**src/rtl/adc_seq_avg.sv**
```systemverilog
// Conversion sequencer and 2^n result averager for a SAR ADC controller.
// Issues soc, captures data on eoc edges, delivers a rounded average on valid/ready.
module adc_seq_avg #(
    parameter int SIZE         = 12,
    parameter int MAX_AVG_LOG2 = 4,
    parameter int TMO_CYCLES   = 255
) (
    input  logic            clk,
    input  logic            rst_n,
    input  logic            en,
    input  logic            trig,
    input  logic            cont,
    input  logic [2:0]      avg_log2,
    output logic            soc,
    input  logic            eoc,
    input  logic [SIZE-1:0] data_in,
    output logic [SIZE-1:0] result,
    output logic            result_valid,
    input  logic            result_ready,
    output logic            busy,
    output logic            overrun,
    output logic            timeout,
    input  logic            clr_flags
);

    localparam int ACC_W = SIZE + MAX_AVG_LOG2;
    localparam int SUM_W = ACC_W + 1;
    localparam int CNT_W = MAX_AVG_LOG2 + 1;
    localparam int TMO_W = 8;
    localparam logic [2:0]       MAX_N    = 3'(MAX_AVG_LOG2);
    localparam logic [TMO_W-1:0] TMO_LAST = TMO_W'(TMO_CYCLES - 1);

    typedef enum logic [1:0] {
        S_IDLE  = 2'd0,
        S_START = 2'd1,
        S_WAIT  = 2'd2,
        S_DONE  = 2'd3
    } state_t;

    state_t           state_q, state_d;
    logic [2:0]       n_q, n_d;
    logic [ACC_W-1:0] acc_q, acc_d;
    logic [CNT_W-1:0] cnt_q, cnt_d;
    logic [TMO_W-1:0] tmo_q, tmo_d;
    logic [SIZE-1:0]  result_q, result_d;
    logic             valid_q, valid_d;
    logic             overrun_q, overrun_d;
    logic             timeout_q, timeout_d;
    logic             eoc_q;

    logic             eoc_evt;
    logic [2:0]       n_clamp;
    logic             cnt_last;
    logic [SUM_W-1:0] round_add;
    logic [SUM_W-1:0] sum;
    logic [SUM_W-1:0] shifted;
    logic [SIZE-1:0]  avg_sat;

    assign eoc_evt  = eoc & ~eoc_q;
    assign n_clamp  = (avg_log2 > MAX_N) ? MAX_N : avg_log2;
    assign cnt_last = (cnt_q == CNT_W'((32'd1 << n_q) - 32'd1));

    // Half an LSB of the shifted result is added first so the shift rounds half up.
    assign round_add = (n_q == 3'd0) ? '0 : (SUM_W'(1) << (n_q - 3'd1));
    assign sum       = {1'b0, acc_q} + round_add;
    assign shifted   = sum >> n_q;
    assign avg_sat   = (|shifted[SUM_W-1:SIZE]) ? '1 : shifted[SIZE-1:0];

    always_comb begin
        state_d   = state_q;
        n_d       = n_q;
        acc_d     = acc_q;
        cnt_d     = cnt_q;
        tmo_d     = tmo_q;
        result_d  = result_q;
        valid_d   = valid_q;
        overrun_d = overrun_q;
        timeout_d = timeout_q;

        // Clears come first so a flag set later in this block takes priority.
        if (clr_flags) begin
            overrun_d = 1'b0;
            timeout_d = 1'b0;
        end
        if (valid_q && result_ready) begin
            valid_d = 1'b0;
        end

        if (!en) begin
            state_d = S_IDLE;
            acc_d   = '0;
            cnt_d   = '0;
        end else begin
            case (state_q)
                S_IDLE: begin
                    if (trig || cont) begin
                        n_d     = n_clamp;
                        acc_d   = '0;
                        cnt_d   = '0;
                        state_d = S_START;
                    end
                end
                S_START: begin
                    tmo_d   = '0;
                    state_d = S_WAIT;
                end
                S_WAIT: begin
                    if (eoc_evt) begin
                        acc_d   = acc_q + ACC_W'(data_in);
                        cnt_d   = cnt_q + CNT_W'(1);
                        state_d = cnt_last ? S_DONE : S_START;
                    end else if (tmo_q == TMO_LAST) begin
                        timeout_d = 1'b1;
                        acc_d     = '0;
                        cnt_d     = '0;
                        state_d   = S_IDLE;
                    end else begin
                        tmo_d = tmo_q + TMO_W'(1);
                    end
                end
                S_DONE: begin
                    result_d = avg_sat;
                    valid_d  = 1'b1;
                    if (valid_q && !result_ready) begin
                        overrun_d = 1'b1;
                    end
                    if (cont) begin
                        n_d     = n_clamp;
                        acc_d   = '0;
                        cnt_d   = '0;
                        state_d = S_START;
                    end else begin
                        state_d = S_IDLE;
                    end
                end
                default: state_d = S_IDLE;
            endcase
        end
    end

    always_ff @(posedge clk or negedge rst_n) begin
        if (!rst_n) begin
            state_q   <= S_IDLE;
            n_q       <= '0;
            acc_q     <= '0;
            cnt_q     <= '0;
            tmo_q     <= '0;
            result_q  <= '0;
            valid_q   <= 1'b0;
            overrun_q <= 1'b0;
            timeout_q <= 1'b0;
            eoc_q     <= 1'b0;
        end else begin
            state_q   <= state_d;
            n_q       <= n_d;
            acc_q     <= acc_d;
            cnt_q     <= cnt_d;
            tmo_q     <= tmo_d;
            result_q  <= result_d;
            valid_q   <= valid_d;
            overrun_q <= overrun_d;
            timeout_q <= timeout_d;
            eoc_q     <= eoc;
        end
    end

    assign soc          = (state_q == S_START) && en;
    assign busy         = (state_q != S_IDLE);
    assign result       = result_q;
    assign result_valid = valid_q;
    assign overrun      = overrun_q;
    assign timeout      = timeout_q;

endmodule

```
**config.mk**
```make
export PLATFORM = ihp-sg13g2
export DESIGN_NAME = adc_seq_avg
export DESIGN_NICKNAME = d
export VERILOG_FILES = /design/src/rtl/adc_seq_avg.sv
export SDC_FILE = /design/constraint.sdc
export NUM_CORES = 1
export LEC_CHECK = 0
export ABC_AREA = 1
export ABC_CLOCK_PERIOD_IN_PS = 2300
export BUFFER_PORTS_ARGS = -buffer_cell sg13g2_buf_2
export CORE_UTILIZATION = 41
export CTS_BUF_LIST = sg13g2_buf_8
export CTS_CLUSTER_DIAMETER = 100
export DETAILED_ROUTE_END_ITERATION = 16
export PLACE_DENSITY = 0.71
export SYNTH_ARGS = -nofsm -noshare
export SYNTH_HDL_FRONTEND = slang
export SYNTH_SLANG_ARGS = --single-unit
export TNS_END_PERCENT = 50
```
**constraint.sdc**
```tcl
create_clock -name clk -period 2.3 [get_ports clk]
set_input_delay 0.115 -clock clk [delete_from_list [all_inputs] [get_ports clk]]
set_output_delay 0.115 -clock clk [all_outputs]
set_load 0.02 [all_outputs]
```
## Word-level counts from Yosys, hierarchy flattened

Index checks and enable logic that the tools add are counted.
W data, S select, Z words.

- Bits in registers: 50
- Input port bits: 23
- Word-level logic and storage cells: 91

- Add/sub/neg operators: 6
- Magnitude comparators: 1
- Eq/ne operators: 13
- Shifts and indexed selects: 3
- Mux-type cells: 40
- Bitwise gates (word level): 2
- Reduce and logical (&&, ||, !) cells: 16

Operator list:

| operator | count |
|---|---|
| $mux W16 | 5 |
| $pmux W16 S3 | 1 |
| $mux W5 | 5 |
| $add A16 B17 Y17 | 1 |
| $mux W17 | 1 |
| $shl A1 B3 Y17 const A | 1 |
| $shr A17 B3 Y17 | 1 |
| $add A16 B12 Y16 | 1 |
| $mux W8 | 2 |
| $pmux W8 S2 | 1 |
| $pmux W5 S3 | 1 |
| $mux W1 | 13 |
| $mux W12 | 1 |
| $reduce_and A4 Y1 | 3 |
| $mux W2 | 5 |
| $mux W3 | 3 |
| $add A8 B1 Y8 const B | 1 |
| $eq A8 B8 Y1 const B | 1 |
| $ne A2 B2 Y1 const B | 4 |
| $pmux W2 S4 | 1 |
| $ne A3 B3 Y1 const B | 2 |
| $pmux W3 S2 | 1 |
| $reduce_bool A2 Y1 | 3 |
| $add A5 B1 Y5 const B | 1 |
| 18 further kinds | 22 |

## Logic depth before layout (Yosys ltp)

Gate-level depths: netlist of the first run.

- Depth in word-level cells: 7
- Mapped depth: 25
- Depth with buffers taken out: 23

## Worst setup path after synthesis of the first run

No wires, ideal clock.

- Path kind: reg-to-reg
- Start point: reg n_q[1]
- End point: reg result_q[0], in the netlist result[0]
- Setup time: 0.118 ns
- Data arrival time: 2.072 ns
- Required time: 2.182 ns
- Slack: 0.111 ns
- Stages on the path, launching flop included: 24
- Path buffers: 2
- Cells stage by stage: dfrbpq_1 > buf_16 > inv_8 > nor3_1 > nor2b_1 > o21ai_1 > nand2_2 > nand2_2 > nand3_1 > nand2_2 > nand2_2 > nand2_2 > nand4_1 > nor2_2 > nand3_1 > nand3_1 > nand2_1 > a21oi_2 > nand3_1 > nand2_1 > nand2_2 > buf_8 > nor2b_2 > nor2b_1

- Cells in the longest elaborated chain, start to end: 7
- Elaborated cells between the ends (all ways): 8

RTL lines:

| element | RTL line | text |
|---|---|---|
| start, declared | 41 | `logic [2:0] n_q, n_d;` |
| start signal, assigned | 155 | `n_q <= n_d;` |
| $sub A3 B1 Y3 | 64 | `assign round_add = (n_q == 3'd0) ? '0 : (SUM_W'(1) << (n_q - 3'd1));` |
| $shl A1 B3 Y17 | 64 |  |
| $mux W17 | 64 |  |
| $add A16 B17 Y17 | 65 | `assign sum = {1'b0, acc_q} + round_add;` |
| $shr A17 B3 Y17 * | 66 | `assign shifted = sum >> n_q;` |
| $reduce_or A5 Y1 | 67 | `assign avg_sat = (\|shifted[SUM_W-1:SIZE]) ? '1 : shifted[SIZE-1:0];` |
| $mux W12 * | 67 |  |
| end signal, assigned | 159 | `result_q <= result_d;` |
| end, declared | 45 | `logic [SIZE-1:0] result_q, result_d;` |

Every way passes the cells marked *; elsewhere a longest branch is shown, timed or not.
A chain may end at the register's enable or synchronous reset.

## Worst setup path after layout of the first run

- Start point: reg n_q[0]
- End point: reg result_q[8], in the netlist result[8]

The elaborated chain is that of the path after synthesis.

==> results.md, run 1 <==
- FF-to-FF End: result[8]$_DFFE_PN0P_
- IO Pins: 40
- PortBufs: 39
- CP Class: reg2reg
- Util after Layout: 48.5%
- Die area: 26300 sq um
- Synth Warn #: 1
- Share of layout cells above drive strength 1: 14.9%
- Routability cong.: 0.462
- CTS Root Cell: buf_8
- Compound-Gate Fraction of Synth Area: 12.6%
- Setup Viol. Count Final: 0
- Clock Sinks: 50
- Chip height: 162 um
- Grt ovf: 0
- Initial antenna violation count: 0
- Pleak: 535 nW
- Number of inserted diodes: 0
- Delay-heaviest family, CP: simple AND/OR/NAND/NOR gates
- Wirelength per Cell: 19.9 um
- CTS tree: done
- Pre-antenna DRT Iters: 4
- RSZ-0062 raised after global routing: true
- Number of max-cap violations: 0
- Critical path, cell by cell: inv_2 > nor2_2 > inv_1 > o21ai_1 > nand2_1 > inv_1 > nand3_1 > nand2_2 > nand2_2 > nand2_2 > nand3_1 > nor2b_1 > nand3_1 > nand3_1 > nand3_1 > nand2_2 > nand3_1 > nand2_1 > nand2_2 > buf_8 > nor2b_2 > nor2b_1
- Final Cell Area: 7670 sq um
- Avg Inst Size Synth: 12.2 sq um
- # DRC: 0
- Buf/Inv on CP: 4
- Max-fanout violation count: 0
- Syn Inst Count: 542
- Status: finished clean
- Reg-to-reg startpoint: n_q[0]$_DFFE_PN0P_
- Simple-Gate Fraction of Synth Area: 37.0%
- Most frequent CP cell: nand3_1
- Peak supply drop: 13.8 mV
- Vias/cell: 5.63
- Placed instance area: 7090 sq um
- Worst reg2reg path depth: 22
- Post-Layout Cell Count: 649
- Antenna Nets Post-Route: 0
- Die X: 162 um
- Power Density: 398 nW/um^2
- Post-synthesis mux area share: 0%
- Dpl cells: 604
- CP max FO: 6
- Worst setup path end: result[8]$_DFFE_PN0P_
- Fmax: 0.446 GHz
- Measured slew at the worst slew-check pin: 0.363 ns
- Starting DRC count in detailed routing: 224
- Slew HR: 85.5%
- Initial Utilization: 42.0%
- # rows: 33
- Worst-path clk slew: 0.03 ns
- Drt total wl: 12.9 mm
- Final net count: 668
- Endpoint type of the worst setup path: register
- Gr usage total: 6.46%
- Crit path largest cell delay: 0.23 ns
- XOR/XNOR Fraction of Synth Area: 4.15%
- Num tapcells: 0
- Vias in the first global route: 3597
- Global-route wire length before repair: 20.1 mm
- PnR worst setup slack: 0.0573 ns
- Crit-path slowest cell: dfrbpq_2
- Worst setup path startpoint: n_q[0]$_DFFE_PN0P_
- Fin. max-slew vios: 0
- Post-CTS Hold Buffers: 0
- Core Region: 15800 sq um
- Worst Skew: 0.00717 ns
- Pre-CTS worst setup slack: -0.0809 ns
- Synth unique cells: 29
- Levels on crit path: 22
- Minimum clock period: 2.24 ns
- Post-synthesis sequential area ratio: 36.9%
- Final hold vios: 0
- Routed via count: 3657
- Worst EP arrival: 2.30 ns
- Critical path launch point type: register
- Synth-to-Final Area Change: 15.6%
- CTS H-Tree Depth: 3
- Net Count, Synth: 565
- Worst Hold Class: in2reg
- Total power: 0.00305 W
- #FFs+latches synth: 50
- Final period util: 97.5%
- Synthesized cell area: 6640 sq um
- Critical Path RT: 2.36 ns
- Worst-Skew Late Latency: 0.18 ns
- Clock buffers created by TritonCTS: 9
- CTS max path bufs: 2
- Post-DP HPWL: 9.70 mm
- Pin count of the biggest net entering global routing: 9
- Largest family of logic cells by synthesized area: simple AND/OR/NAND/NOR gates
- FILL cells: 1006
- R2r setup slk: 0.06 ns
==> routing by layer <==
layer	routed length (um)	track usage (%)
Metal2	6650	16.0
Metal3	5530	10.4
Metal4	738	0.138
Metal5	0	0
==> Yosys cell counts (all sizes together) <==
| cell type | count | share of area (%) |
|---|---|---|
| nand2 | 100 | 11 |
| inv | 74 | 6.4 |
| nor2 | 58 | 6.4 |
| dfrbpq | 50 | 37 |
| nand3 | 47 | 6.4 |
| o21ai | 43 | 5.9 |
| a21oi | 42 | 5.9 |
| nor2b | 32 | 4.9 |
| nand2b | 27 | 3.7 |
| buf | 16 | 2.9 |
| nor3 | 13 | 1.8 |
| xor2 | 10 | 2.2 |
| xnor2 | 9 | 2.0 |
| and2 | 8 | 1.1 |
| a22oi | 4 | 0.65 |
| nand4 | 3 | 0.49 |
| nor4 | 3 | 0.49 |
| nand3b | 2 | 0.38 |
| a21o | 1 | 0.19 |
==> worst min path at each step <==
stage                     from               to  slack, ns  depth (start not counted)
after floorplan            eoc  eoc_q$_DFF_PN0_       0.15                          0
after global placement     eoc  eoc_q$_DFF_PN0_       0.21                          1
after detailed placement   eoc  eoc_q$_DFF_PN0_       0.22                          1
after CTS                  eoc  eoc_q$_DFF_PN0_       0.02                          1
after global routing       eoc  eoc_q$_DFF_PN0_       0.01                          1
final                      eoc  eoc_q$_DFF_PN0_       0.04                          1
==> worst register-to-register path, stage by stage (launching register included) <==
cell and delay, ns:
dfrbpq_2 0.23, inv_2 0.06, nor2_2 0.07, inv_1 0.07, o21ai_1 0.15, nand2_1 0.11
inv_1 0.04, nand3_1 0.11, nand2_2 0.06, nand2_2 0.06, nand2_2 0.06, nand3_1 0.11
nor2b_1 0.12, nand3_1 0.18, nand3_1 0.11, nand3_1 0.12, nand2_2 0.05, nand3_1 0.08
nand2_1 0.05, nand2_2 0.10, buf_8 0.11, nor2b_2 0.05, nor2b_1 0.03
==> power breakdown <==
group / internal, W / total, W / switching, W
sequential: 0.00142 / 0.00150 / 0.0000784
combinational: 0.000410 / 0.00103 / 0.000623
clock: 0.000296 / 0.000524 / 0.000228
total: 0.00212 / 0.00305 / 0.000930
==> registers in the layout (all words and copies together), names as in the netlist <==
name	cells
cnt_q	5
timeout	1
state_q	2
eoc_q	1
overrun	1
result	12
result_valid	1
acc_q	16
n_q	3
tmo_q	8
==> kinds of logic after synthesis <==
group	after synthesis
flops	50
compound gates	90
buf+inv	90
simple gates	293
xor+xnor	19
==> through the flow <==
stage / setup TNS (ns) / hold WS (ns)
3_3_place_gp: 0 / 0.214
3_5_place_dp: -0.678 / 0.216
5_1_grt: -1.90 / 0.0135
4_1_cts: 0 / 0.0233
6_report: 0 / 0.0353
2_1_floorplan: 0 / 0.147
==> area by class of cell <==
| cell class | count | area, sq um | share of cell area (%) |
|---|---|---|---|
| clock buffer | 9 | 212 | 2.77 |
| multi-input combinational | 402 | 3650 | 47.6 |
| sequential | 50 | 2450 | 32.0 |
| inverter | 74 | 423 | 5.51 |
| clock inverter | 6 | 32.7 | 0.426 |
| timing repair buffer | 108 | 898 | 11.7 |
==> timing repair <==
item	4_1_cts	5_1_grt
gates resized for setup	1	23
pin swaps	1	12
setup buffers	1	29
setup endpoints to repair	10	14
==> placed cells by master, fill, tap and decap left out, drive strengths merged <==
cell type,n
nor4,3
nand2b,27
nand3b,2
a21oi,42
nand4,3
dfrbpq,50
xor2,10
buf,117
inv,80
nor2,58
o21ai,43
nand3,47
nor2b,32
nor3,13
xnor2,9
nand2,100
and2,8
a22oi,4
a21o,1
Note: power is estimated with default switching activity, not from simulation.
==> run 2: changes to the inputs <==
==> constraint.sdc (replaced) <==
create_clock -name clk -period 2.3 [get_ports clk]
set_input_delay 0.345 -clock clk [delete_from_list [all_inputs] [get_ports clk]]
set_output_delay 0.345 -clock clk [all_outputs]
set_load 0.02 [all_outputs]
==> run 2 against run 1 <==
Against the previous run: register-to-register slack barely moved; critical path depth rose by 3; via count about the same; fmax is 0.36% higher; final cell count increased by 0.46%; utilization did not move; die area unchanged; worst hold slack improved by 0.23 ns; worst setup slack improved by 0.0080 ns; critical endpoint is now result[0]$_DFFE_PN0P_.
==> results.md, run 2 (synthesized netlist as in run 1, its figures left out) <==
- Status: finished clean
- Worst Hold Class: in2reg
- Commonest non-fill, non-tap cells in the layout: nand2_1, inv_1, buf_1
- CTS tree: done
- Worst-Skew Late Latency: 0.18 ns (about the same)
- Core Region: 15800 sq um (unchanged)
- Worst reg2reg path depth: 25 (+14%)
- Final hold vios: 0 (unchanged)
- Hold endpoint: eoc_q$_DFF_PN0_
- Clock buffers created by TritonCTS: 9 (unchanged)
- Endpoint type of the worst setup path: register
- Reg-to-reg startpoint: n_q[1]$_DFFE_PN0P_
- Hold Path Origin: eoc
- Critical Path RT: 2.35 ns (about the same)
- Measured slew at the worst slew-check pin: 0.319 ns (-0.0437 ns)
- Die X: 162 um (unchanged)
- Clock Sinks: 50 (unchanged)
- Fmax: 0.447 GHz (+0.36%)
- Metal3 Wirelength: 5.45 mm (-1.3%)
- Final net count: 671 (+0.45%)
- Fin. max-slew vios: 0 (unchanged)
- Final period util: 97.2% (-0.35 points)
- Pin count of the biggest net entering global routing: 9 (unchanged)
- Gr usage total: 6.43% (-0.034 points)
- Largest register by flop count: acc_q
- Routed via count: 3659 (+0.055%)
- # DRC: 0 (unchanged)
- Worst EP arrival: 2.28 ns (-0.02 ns)
- # rows: 33 (unchanged)
- FF-to-FF End: result[0]$_DFFE_PN0P_
- Chip height: 162 um (unchanged)
- Synth-to-Final Area Change: 15.6% (unchanged)
- Max reg flops: 16 (unchanged)
- Placed instance area: 7160 sq um (+0.97%)
- Wirelength per Cell: 19.5 um (-2.1%)
- CTS max path bufs: 2 (unchanged)
- Total power: 0.00304 W (-0.38%)
- RSZ-0062 raised after global routing: true
- Total negative slack: 0 ns (unchanged)
- PortBufs: 39 (unchanged)
- CP Class: reg2reg
- Number of max-cap violations: 0 (unchanged)
- Share of layout cells above drive strength 1: 14.3% (-0.68 points)
- Number of inserted diodes: 0 (unchanged)
- Initial antenna violation count: 0 (unchanged)
- Grt ovf: 0 (unchanged)
- CTS H-Tree Depth: 3 (unchanged)
- Peak supply drop: 7.74 mV (-44%)
- Post-Layout Cell Count: 652 (+0.46%)
- Critical path launch point type: register
- Max layer used: Metal5
- Minimum clock period: 2.23 ns (-0.00800 ns)
- Vias/cell: 5.61 (-0.41%)
- Die area: 26300 sq um (unchanged)
- Antenna Nets Post-Route: 0 (unchanged)
- Routability cong.: 0.462 (about the same)
- Most common cell after layout, fill and taps aside: nand2_1
- Global-route wire length before repair: 19.8 mm (-1.2%)
- CTS Root Cell: buf_8
- Pleak: 539 nW (+0.68%)
- R2r setup slk: 0.07 ns (about the same)
- CP max FO: 8 (+2)
- Drt total wl: 12.7 mm (-1.7%)
- FILL cells: 972 (-3.4%)
- Final Cell Area: 7670 sq um (unchanged)
- Initial Utilization: 42.0% (unchanged)
- Vias in the first global route: 3505 (-2.6%)
- Worst Skew: 0.00507 ns (-0.00210 ns)
- Wire length on Metal2: 6.66 mm (+0.24%)
- Power Density: 397 nW/um^2 (-0.38%)
- Setup Viol. Count Final: 0 (unchanged)
- Worst-path clk slew: 0.03 ns (about the same)
- Num tapcells: 0 (unchanged)
- Max-fanout violation count: 0 (unchanged)
- Worst Hold Depth: 1 (unchanged)
- Post-DP HPWL: 10.0 mm (+3.5%)
- IO Pins: 40 (unchanged)
- Routed wl Metal4: 576 um (-22%)
- Slew HR: 87.3% (+1.7 points)
- Pre-antenna DRT Iters: 4 (unchanged)
- Dpl cells: 610 (+0.99%)
- Starting DRC count in detailed routing: 158 (-29%)
run 2: changes by cell type in the layout (fill, tap and decap cells not counted), moves of 2 or more:
cell	delta
a21oi_1	+2
nand2_1	+4
nand2_2	-4
a21oi_2	-2
buf_1	+3
run 2: power breakdown:
group	switching (W)	total [W]	internal [W]
Sequential	0.0000683	0.00149	0.00142
Combinational	0.000623	0.00104	0.000414
Clock	0.000223	0.000519	0.000296
Total	0.000914	0.00304	0.00213
run 2: worst max path at each step:
stage	cells past startpoint	slack, ns	from	to
floorplan	23	0.11	n_q[1]$_DFFE_PN0P_	result[0]$_DFFE_PN0P_
global placement	21	0.14	data_in[1]	acc_q[15]$_DFFE_PN0P_
detailed placement	24	0.04	n_q[1]$_DFFE_PN0P_	result[3]$_DFFE_PN0P_
CTS	24	0.04	n_q[1]$_DFFE_PN0P_	result[0]$_DFFE_PN0P_
global route	25	-0.14	n_q[1]$_DFFE_PN0P_	result[0]$_DFFE_PN0P_
finish	25	0.07	n_q[1]$_DFFE_PN0P_	result[0]$_DFFE_PN0P_
run 2: per-stage QoR:
| stage | utilization (%) | hold WS (ns) | setup WS, ns |
|---|---|---|---|
| after floorplan | - | 0.262 | 0.111 |
| after global placement | 45.3 | 0.273 | 0.136 |
| after detailed placement | 45.3 | 0.275 | 0.0366 |
| after CTS | 46.8 | 0.248 | 0.0390 |
| after global routing | 48.5 | 0.243 | -0.138 |
| final | 48.5 | 0.262 | 0.0653 |
run 2: metal layers:
metal   vias up  global-route usage, %
Metal1     1977                      -
Metal4        2                      0
Metal5        -                      0
Metal3      101                   10.2
Metal2     1579                   16.3
run 2: what timing repair did:
| action | CTS | global route |
|---|---|---|
| setup buffers | 0 | 27 |
| hold endpoints to repair | 0 | 0 |
| endpoints found under the setup margin | 0 | 15 |
| gates resized for setup | 0 | 18 |
| hold buffers | 0 | 0 |
run 2: cell type report:
class / count / area, sq um / share of cell area, %
Inverter: 74 / 425 / 5.53
Clock buffer: 9 / 212 / 2.77
Clock inverter: 6 / 32.7 / 0.426
Timing Repair Buffer: 111 / 914 / 11.9
Sequential cell: 50 / 2450 / 32.0
Multi-Input combinational cell: 402 / 3630 / 47.4
run 2: worst max-delay path, stage by stage, from the launching register on:
cell	delay (ns)
dfrbpq_2	0.19
buf_8	0.08
inv_8	0.02
nor3_2	0.10
nor2b_1	0.07
o21ai_1	0.15
nand2_2	0.08
nand2_2	0.04
nand3_1	0.11
nand2_2	0.05
nand2_2	0.06
nand2_2	0.05
nand4_1	0.15
nor2_2	0.11
nand3_1	0.16
buf_1	0.12
inv_2	0.04
nor2_2	0.03
a21oi_2	0.10
a21oi_2	0.05
nand3_1	0.05
nand2_1	0.06
nand2_2	0.06
buf_8	0.09
nor2b_2	0.03
nor2b_1	0.06
==> run 3: changes to the inputs <==
Settings changed: GPL_TIMING_DRIVEN set to 0.
==> run 3 against run 2 <==
Against the previous run: the flow now finishes with violations (negative setup slack); final cell count rose by 5.5%; via count rose by 9.1%; register-to-register slack got worse by 0.12 ns; worst hold slack got worse by 0.0030 ns; combinational power rose by 17%; clock skew barely moved; wire length rose by 13%; worst setup slack got worse by 0.12 ns; flip-flop and latch count did not move; clock-buffer cell count did not move; critical path type unchanged.
==> results.md, run 3 (synthesized netlist as in run 1, its figures left out) <==
- CTS Root Cell: buf_8
- Vias in the first global route: 3882 (+11%)
- Worst EP arrival: 2.42 ns (+0.14 ns)
- Die X: 162 um (unchanged)
- Num tapcells: 0 (unchanged)
- Fin. max-slew vios: 0 (unchanged)
- Share of layout cells above drive strength 1: 16.0% (+1.7 points)
- Hold Path Origin: eoc
- IO Pins: 40 (unchanged)
- CP max FO: 8 (unchanged)
- Most frequent CP cell: nand2_2
- Final hold vios: 0 (unchanged)
- Wirelength per Cell: 20.9 um (+7.5%)
- Routability cong.: 0.462 (about the same)
- Worst reg2reg path depth: 24 (-4.0%)
- Grt ovf: 0 (unchanged)
- Gr usage total: 7.54% (+1.1 points)
- Final Hold Slack: 0.259 ns (-0.00297 ns)
- Number of max-cap violations: 0 (unchanged)
- Initial Utilization: 42.0% (unchanged)
- Core Region: 15800 sq um (unchanged)
- Buf/Inv on CP: 4 (-1)
- FF-to-FF End: result[1]$_DFFE_PN0P_
- PnR worst setup slack: -0.0572 ns (-0.123 ns)
- # rows: 33 (unchanged)
- Hold endpoint: eoc_q$_DFF_PN0_
- Setup Viol. Count Final: 11 (+11)
- Final net count: 707 (+5.4%)
- Measured slew at the worst slew-check pin: 0.395 ns (+0.0759 ns)
- Worst-path clk slew: 0.03 ns (about the same)
- Synth-to-Final Area Change: 22.3%
- Max-fanout violation count: 0 (unchanged)
- Failing checks: negative setup slack
- Clock Sinks: 50 (unchanged)
- Vias/cell: 5.80 (+3.4%)
- Dpl cells: 608 (-0.33%)
- CP Class: reg2reg
- Post-Layout Cell Count: 688 (+5.5%)
- Reg-to-reg startpoint: n_q[0]$_DFFE_PN0P_
- Endpoint type of the worst setup path: register
- CTS H-Tree Depth: 3 (unchanged)
- Chip height: 162 um (unchanged)
- Routed via count: 3991 (+9.1%)
- Clock buffers created by TritonCTS: 9 (unchanged)
- CTS tree: done
- Largest register by flop count: acc_q
- Most common cell after layout, fill and taps aside: buf_1
- Total power: 0.00323 W (+6.2%)
- Slew HR: 84.2% (-3.0 points)
- Crit path largest cell delay: 0.18 ns (about the same)
- Fmax: 0.424 GHz (-5.2%)
- Starting DRC count in detailed routing: 258 (+63%)
- Die area: 26300 sq um (unchanged)
- Number of inserted diodes: 0 (unchanged)
- Antenna Nets Post-Route: 0 (unchanged)
- RSZ-0062 raised after global routing: true
- Drt total wl: 14.4 mm (+13%)
- Pleak: 522 nW (-3.1%)
- Delay-heaviest family, CP: simple AND/OR/NAND/NOR gates
- Status: complete, but fails checks
- Minimum clock period: 2.36 ns (+0.123 ns)
- Worst-Skew Late Latency: 0.18 ns (about the same)
- Worst Hold Class: in2reg
- R2r setup slk: -0.06 ns (-0.12 ns)
- Critical path launch point type: register
- CTS max path bufs: 2 (unchanged)
- Initial antenna violation count: 0 (unchanged)
- Global-route wire length before repair: 23.3 mm (+17%)
- Post-DP HPWL: 10.5 mm (+4.9%)
- Commonest non-fill, non-tap cells in the layout: buf_1, nand2_1, inv_1
- # DRC: 0 (unchanged)
- Pre-antenna DRT Iters: 5 (+1)
- Crit-path slowest cell: xnor2_1
- Final period util: 102% (+5.3 points)
- Worst Hold Depth: 1 (unchanged)
- Power Density: 398 nW/um^2 (+0.36%)
- Worst Skew: 0.00538 ns (+0.000310 ns)
- Max reg flops: 16 (unchanged)
- Peak supply drop: 12.3 mV (+58%)
- Worst setup path startpoint: n_q[0]$_DFFE_PN0P_
- Critical Path RT: 2.36 ns (about the same)
- Pin count of the biggest net entering global routing: 9 (unchanged)
- PortBufs: 39 (unchanged)
- Critical path, cell by cell: buf_4 > nand2_2 > nor2_2 > xnor2_1 > nand2_2 > nand2_2 > nand3_1 > nand2_2 > nand2_2 > nand2_2 > nand4_1 > buf_1 > nor2_2 > nand3_1 > nand3_1 > nand2_1 > a21oi_2 > nand3_1 > nand2_1 > nand2_2 > buf_8 > buf_16 > nor2b_2 > nor2b_1
- Post-CTS Hold Buffers: 0 (unchanged)
## run 3: layout make-up
| class | count | area [sq um] |
|---|---|---|
| multi-input cells | 402 | 3700 |
| inverters | 74 | 423 |
| repair buffers | 132 | 1160 |
| clock buffers | 9 | 212 |
| fillers | 929 | 7690 |
| flip-flops and latches | 50 | 2450 |
| plain buffers | 15 | 149 |
| clock inverters | 6 | 32.7 |
## run 3: repair_timing
action / CTS / global route
resized for setup: 22 / 21
setup buffers: 69 / 10
setup endpoints to repair: 12 / 16
pin swaps: 17 / 24
## run 3: per-stage QoR
stage	area, sq um	setup TNS, ns	util (%)	setup WS [ns]
floorplan	6640	0	-	0.111
global placement	6990	-2.25	44.2	-0.206
detailed placement	7190	-7.63	45.5	-0.723
CTS	8040	-0.298	50.9	-0.0370
global route	8120	-3.23	51.4	-0.295
finish	8120	-0.500	51.4	-0.0572
## run 3: worst max path at each step
| stage | end | slack, ns | depth (start not counted) |
|---|---|---|---|
| floorplan | result[0]$_DFFE_PN0P_ | 0.11 | 23 |
| global placement | result[10]$_DFFE_PN0P_ | -0.21 | 22 |
| detailed placement | result[0]$_DFFE_PN0P_ | -0.72 | 25 |
| CTS | result[0]$_DFFE_PN0P_ | -0.04 | 25 |
| global route | result[1]$_DFFE_PN0P_ | -0.30 | 24 |
| finish | result[1]$_DFFE_PN0P_ | -0.06 | 24 |
## run 3: metal layers
metal   global-route usage, %  wire, um  up-vias
Metal1                      -         -     2054
Metal2                   19.6      7480     1763
Metal3                   11.1      5880      170
Metal4                  0.552      1020        4
Metal5                      0        22        -
## run 3: worst register-to-register path, stage by stage, from the launching register on
cell and delay, ns:
dfrbpq_1 0.17, buf_4 0.11, nand2_2 0.08, nor2_2 0.10, xnor2_1 0.18, nand2_2 0.10, nand2_2 0.04, nand3_1 0.10
nand2_2 0.05, nand2_2 0.06, nand2_2 0.04, nand4_1 0.11, buf_1 0.10, nor2_2 0.09, nand3_1 0.17, nand3_1 0.09
nand2_1 0.08, a21oi_2 0.09, nand3_1 0.09, nand2_1 0.06, nand2_2 0.07, buf_8 0.09, buf_16 0.08, nor2b_2 0.05
nor2b_1 0.03
## run 3: power by group
| part | total, W | switching, W | internal, W |
|---|---|---|---|
| clock network | 0.000534 | 0.000237 | 0.000296 |
| registers | 0.00148 | 0.0000593 | 0.00142 |
| logic | 0.00122 | 0.000704 | 0.000518 |
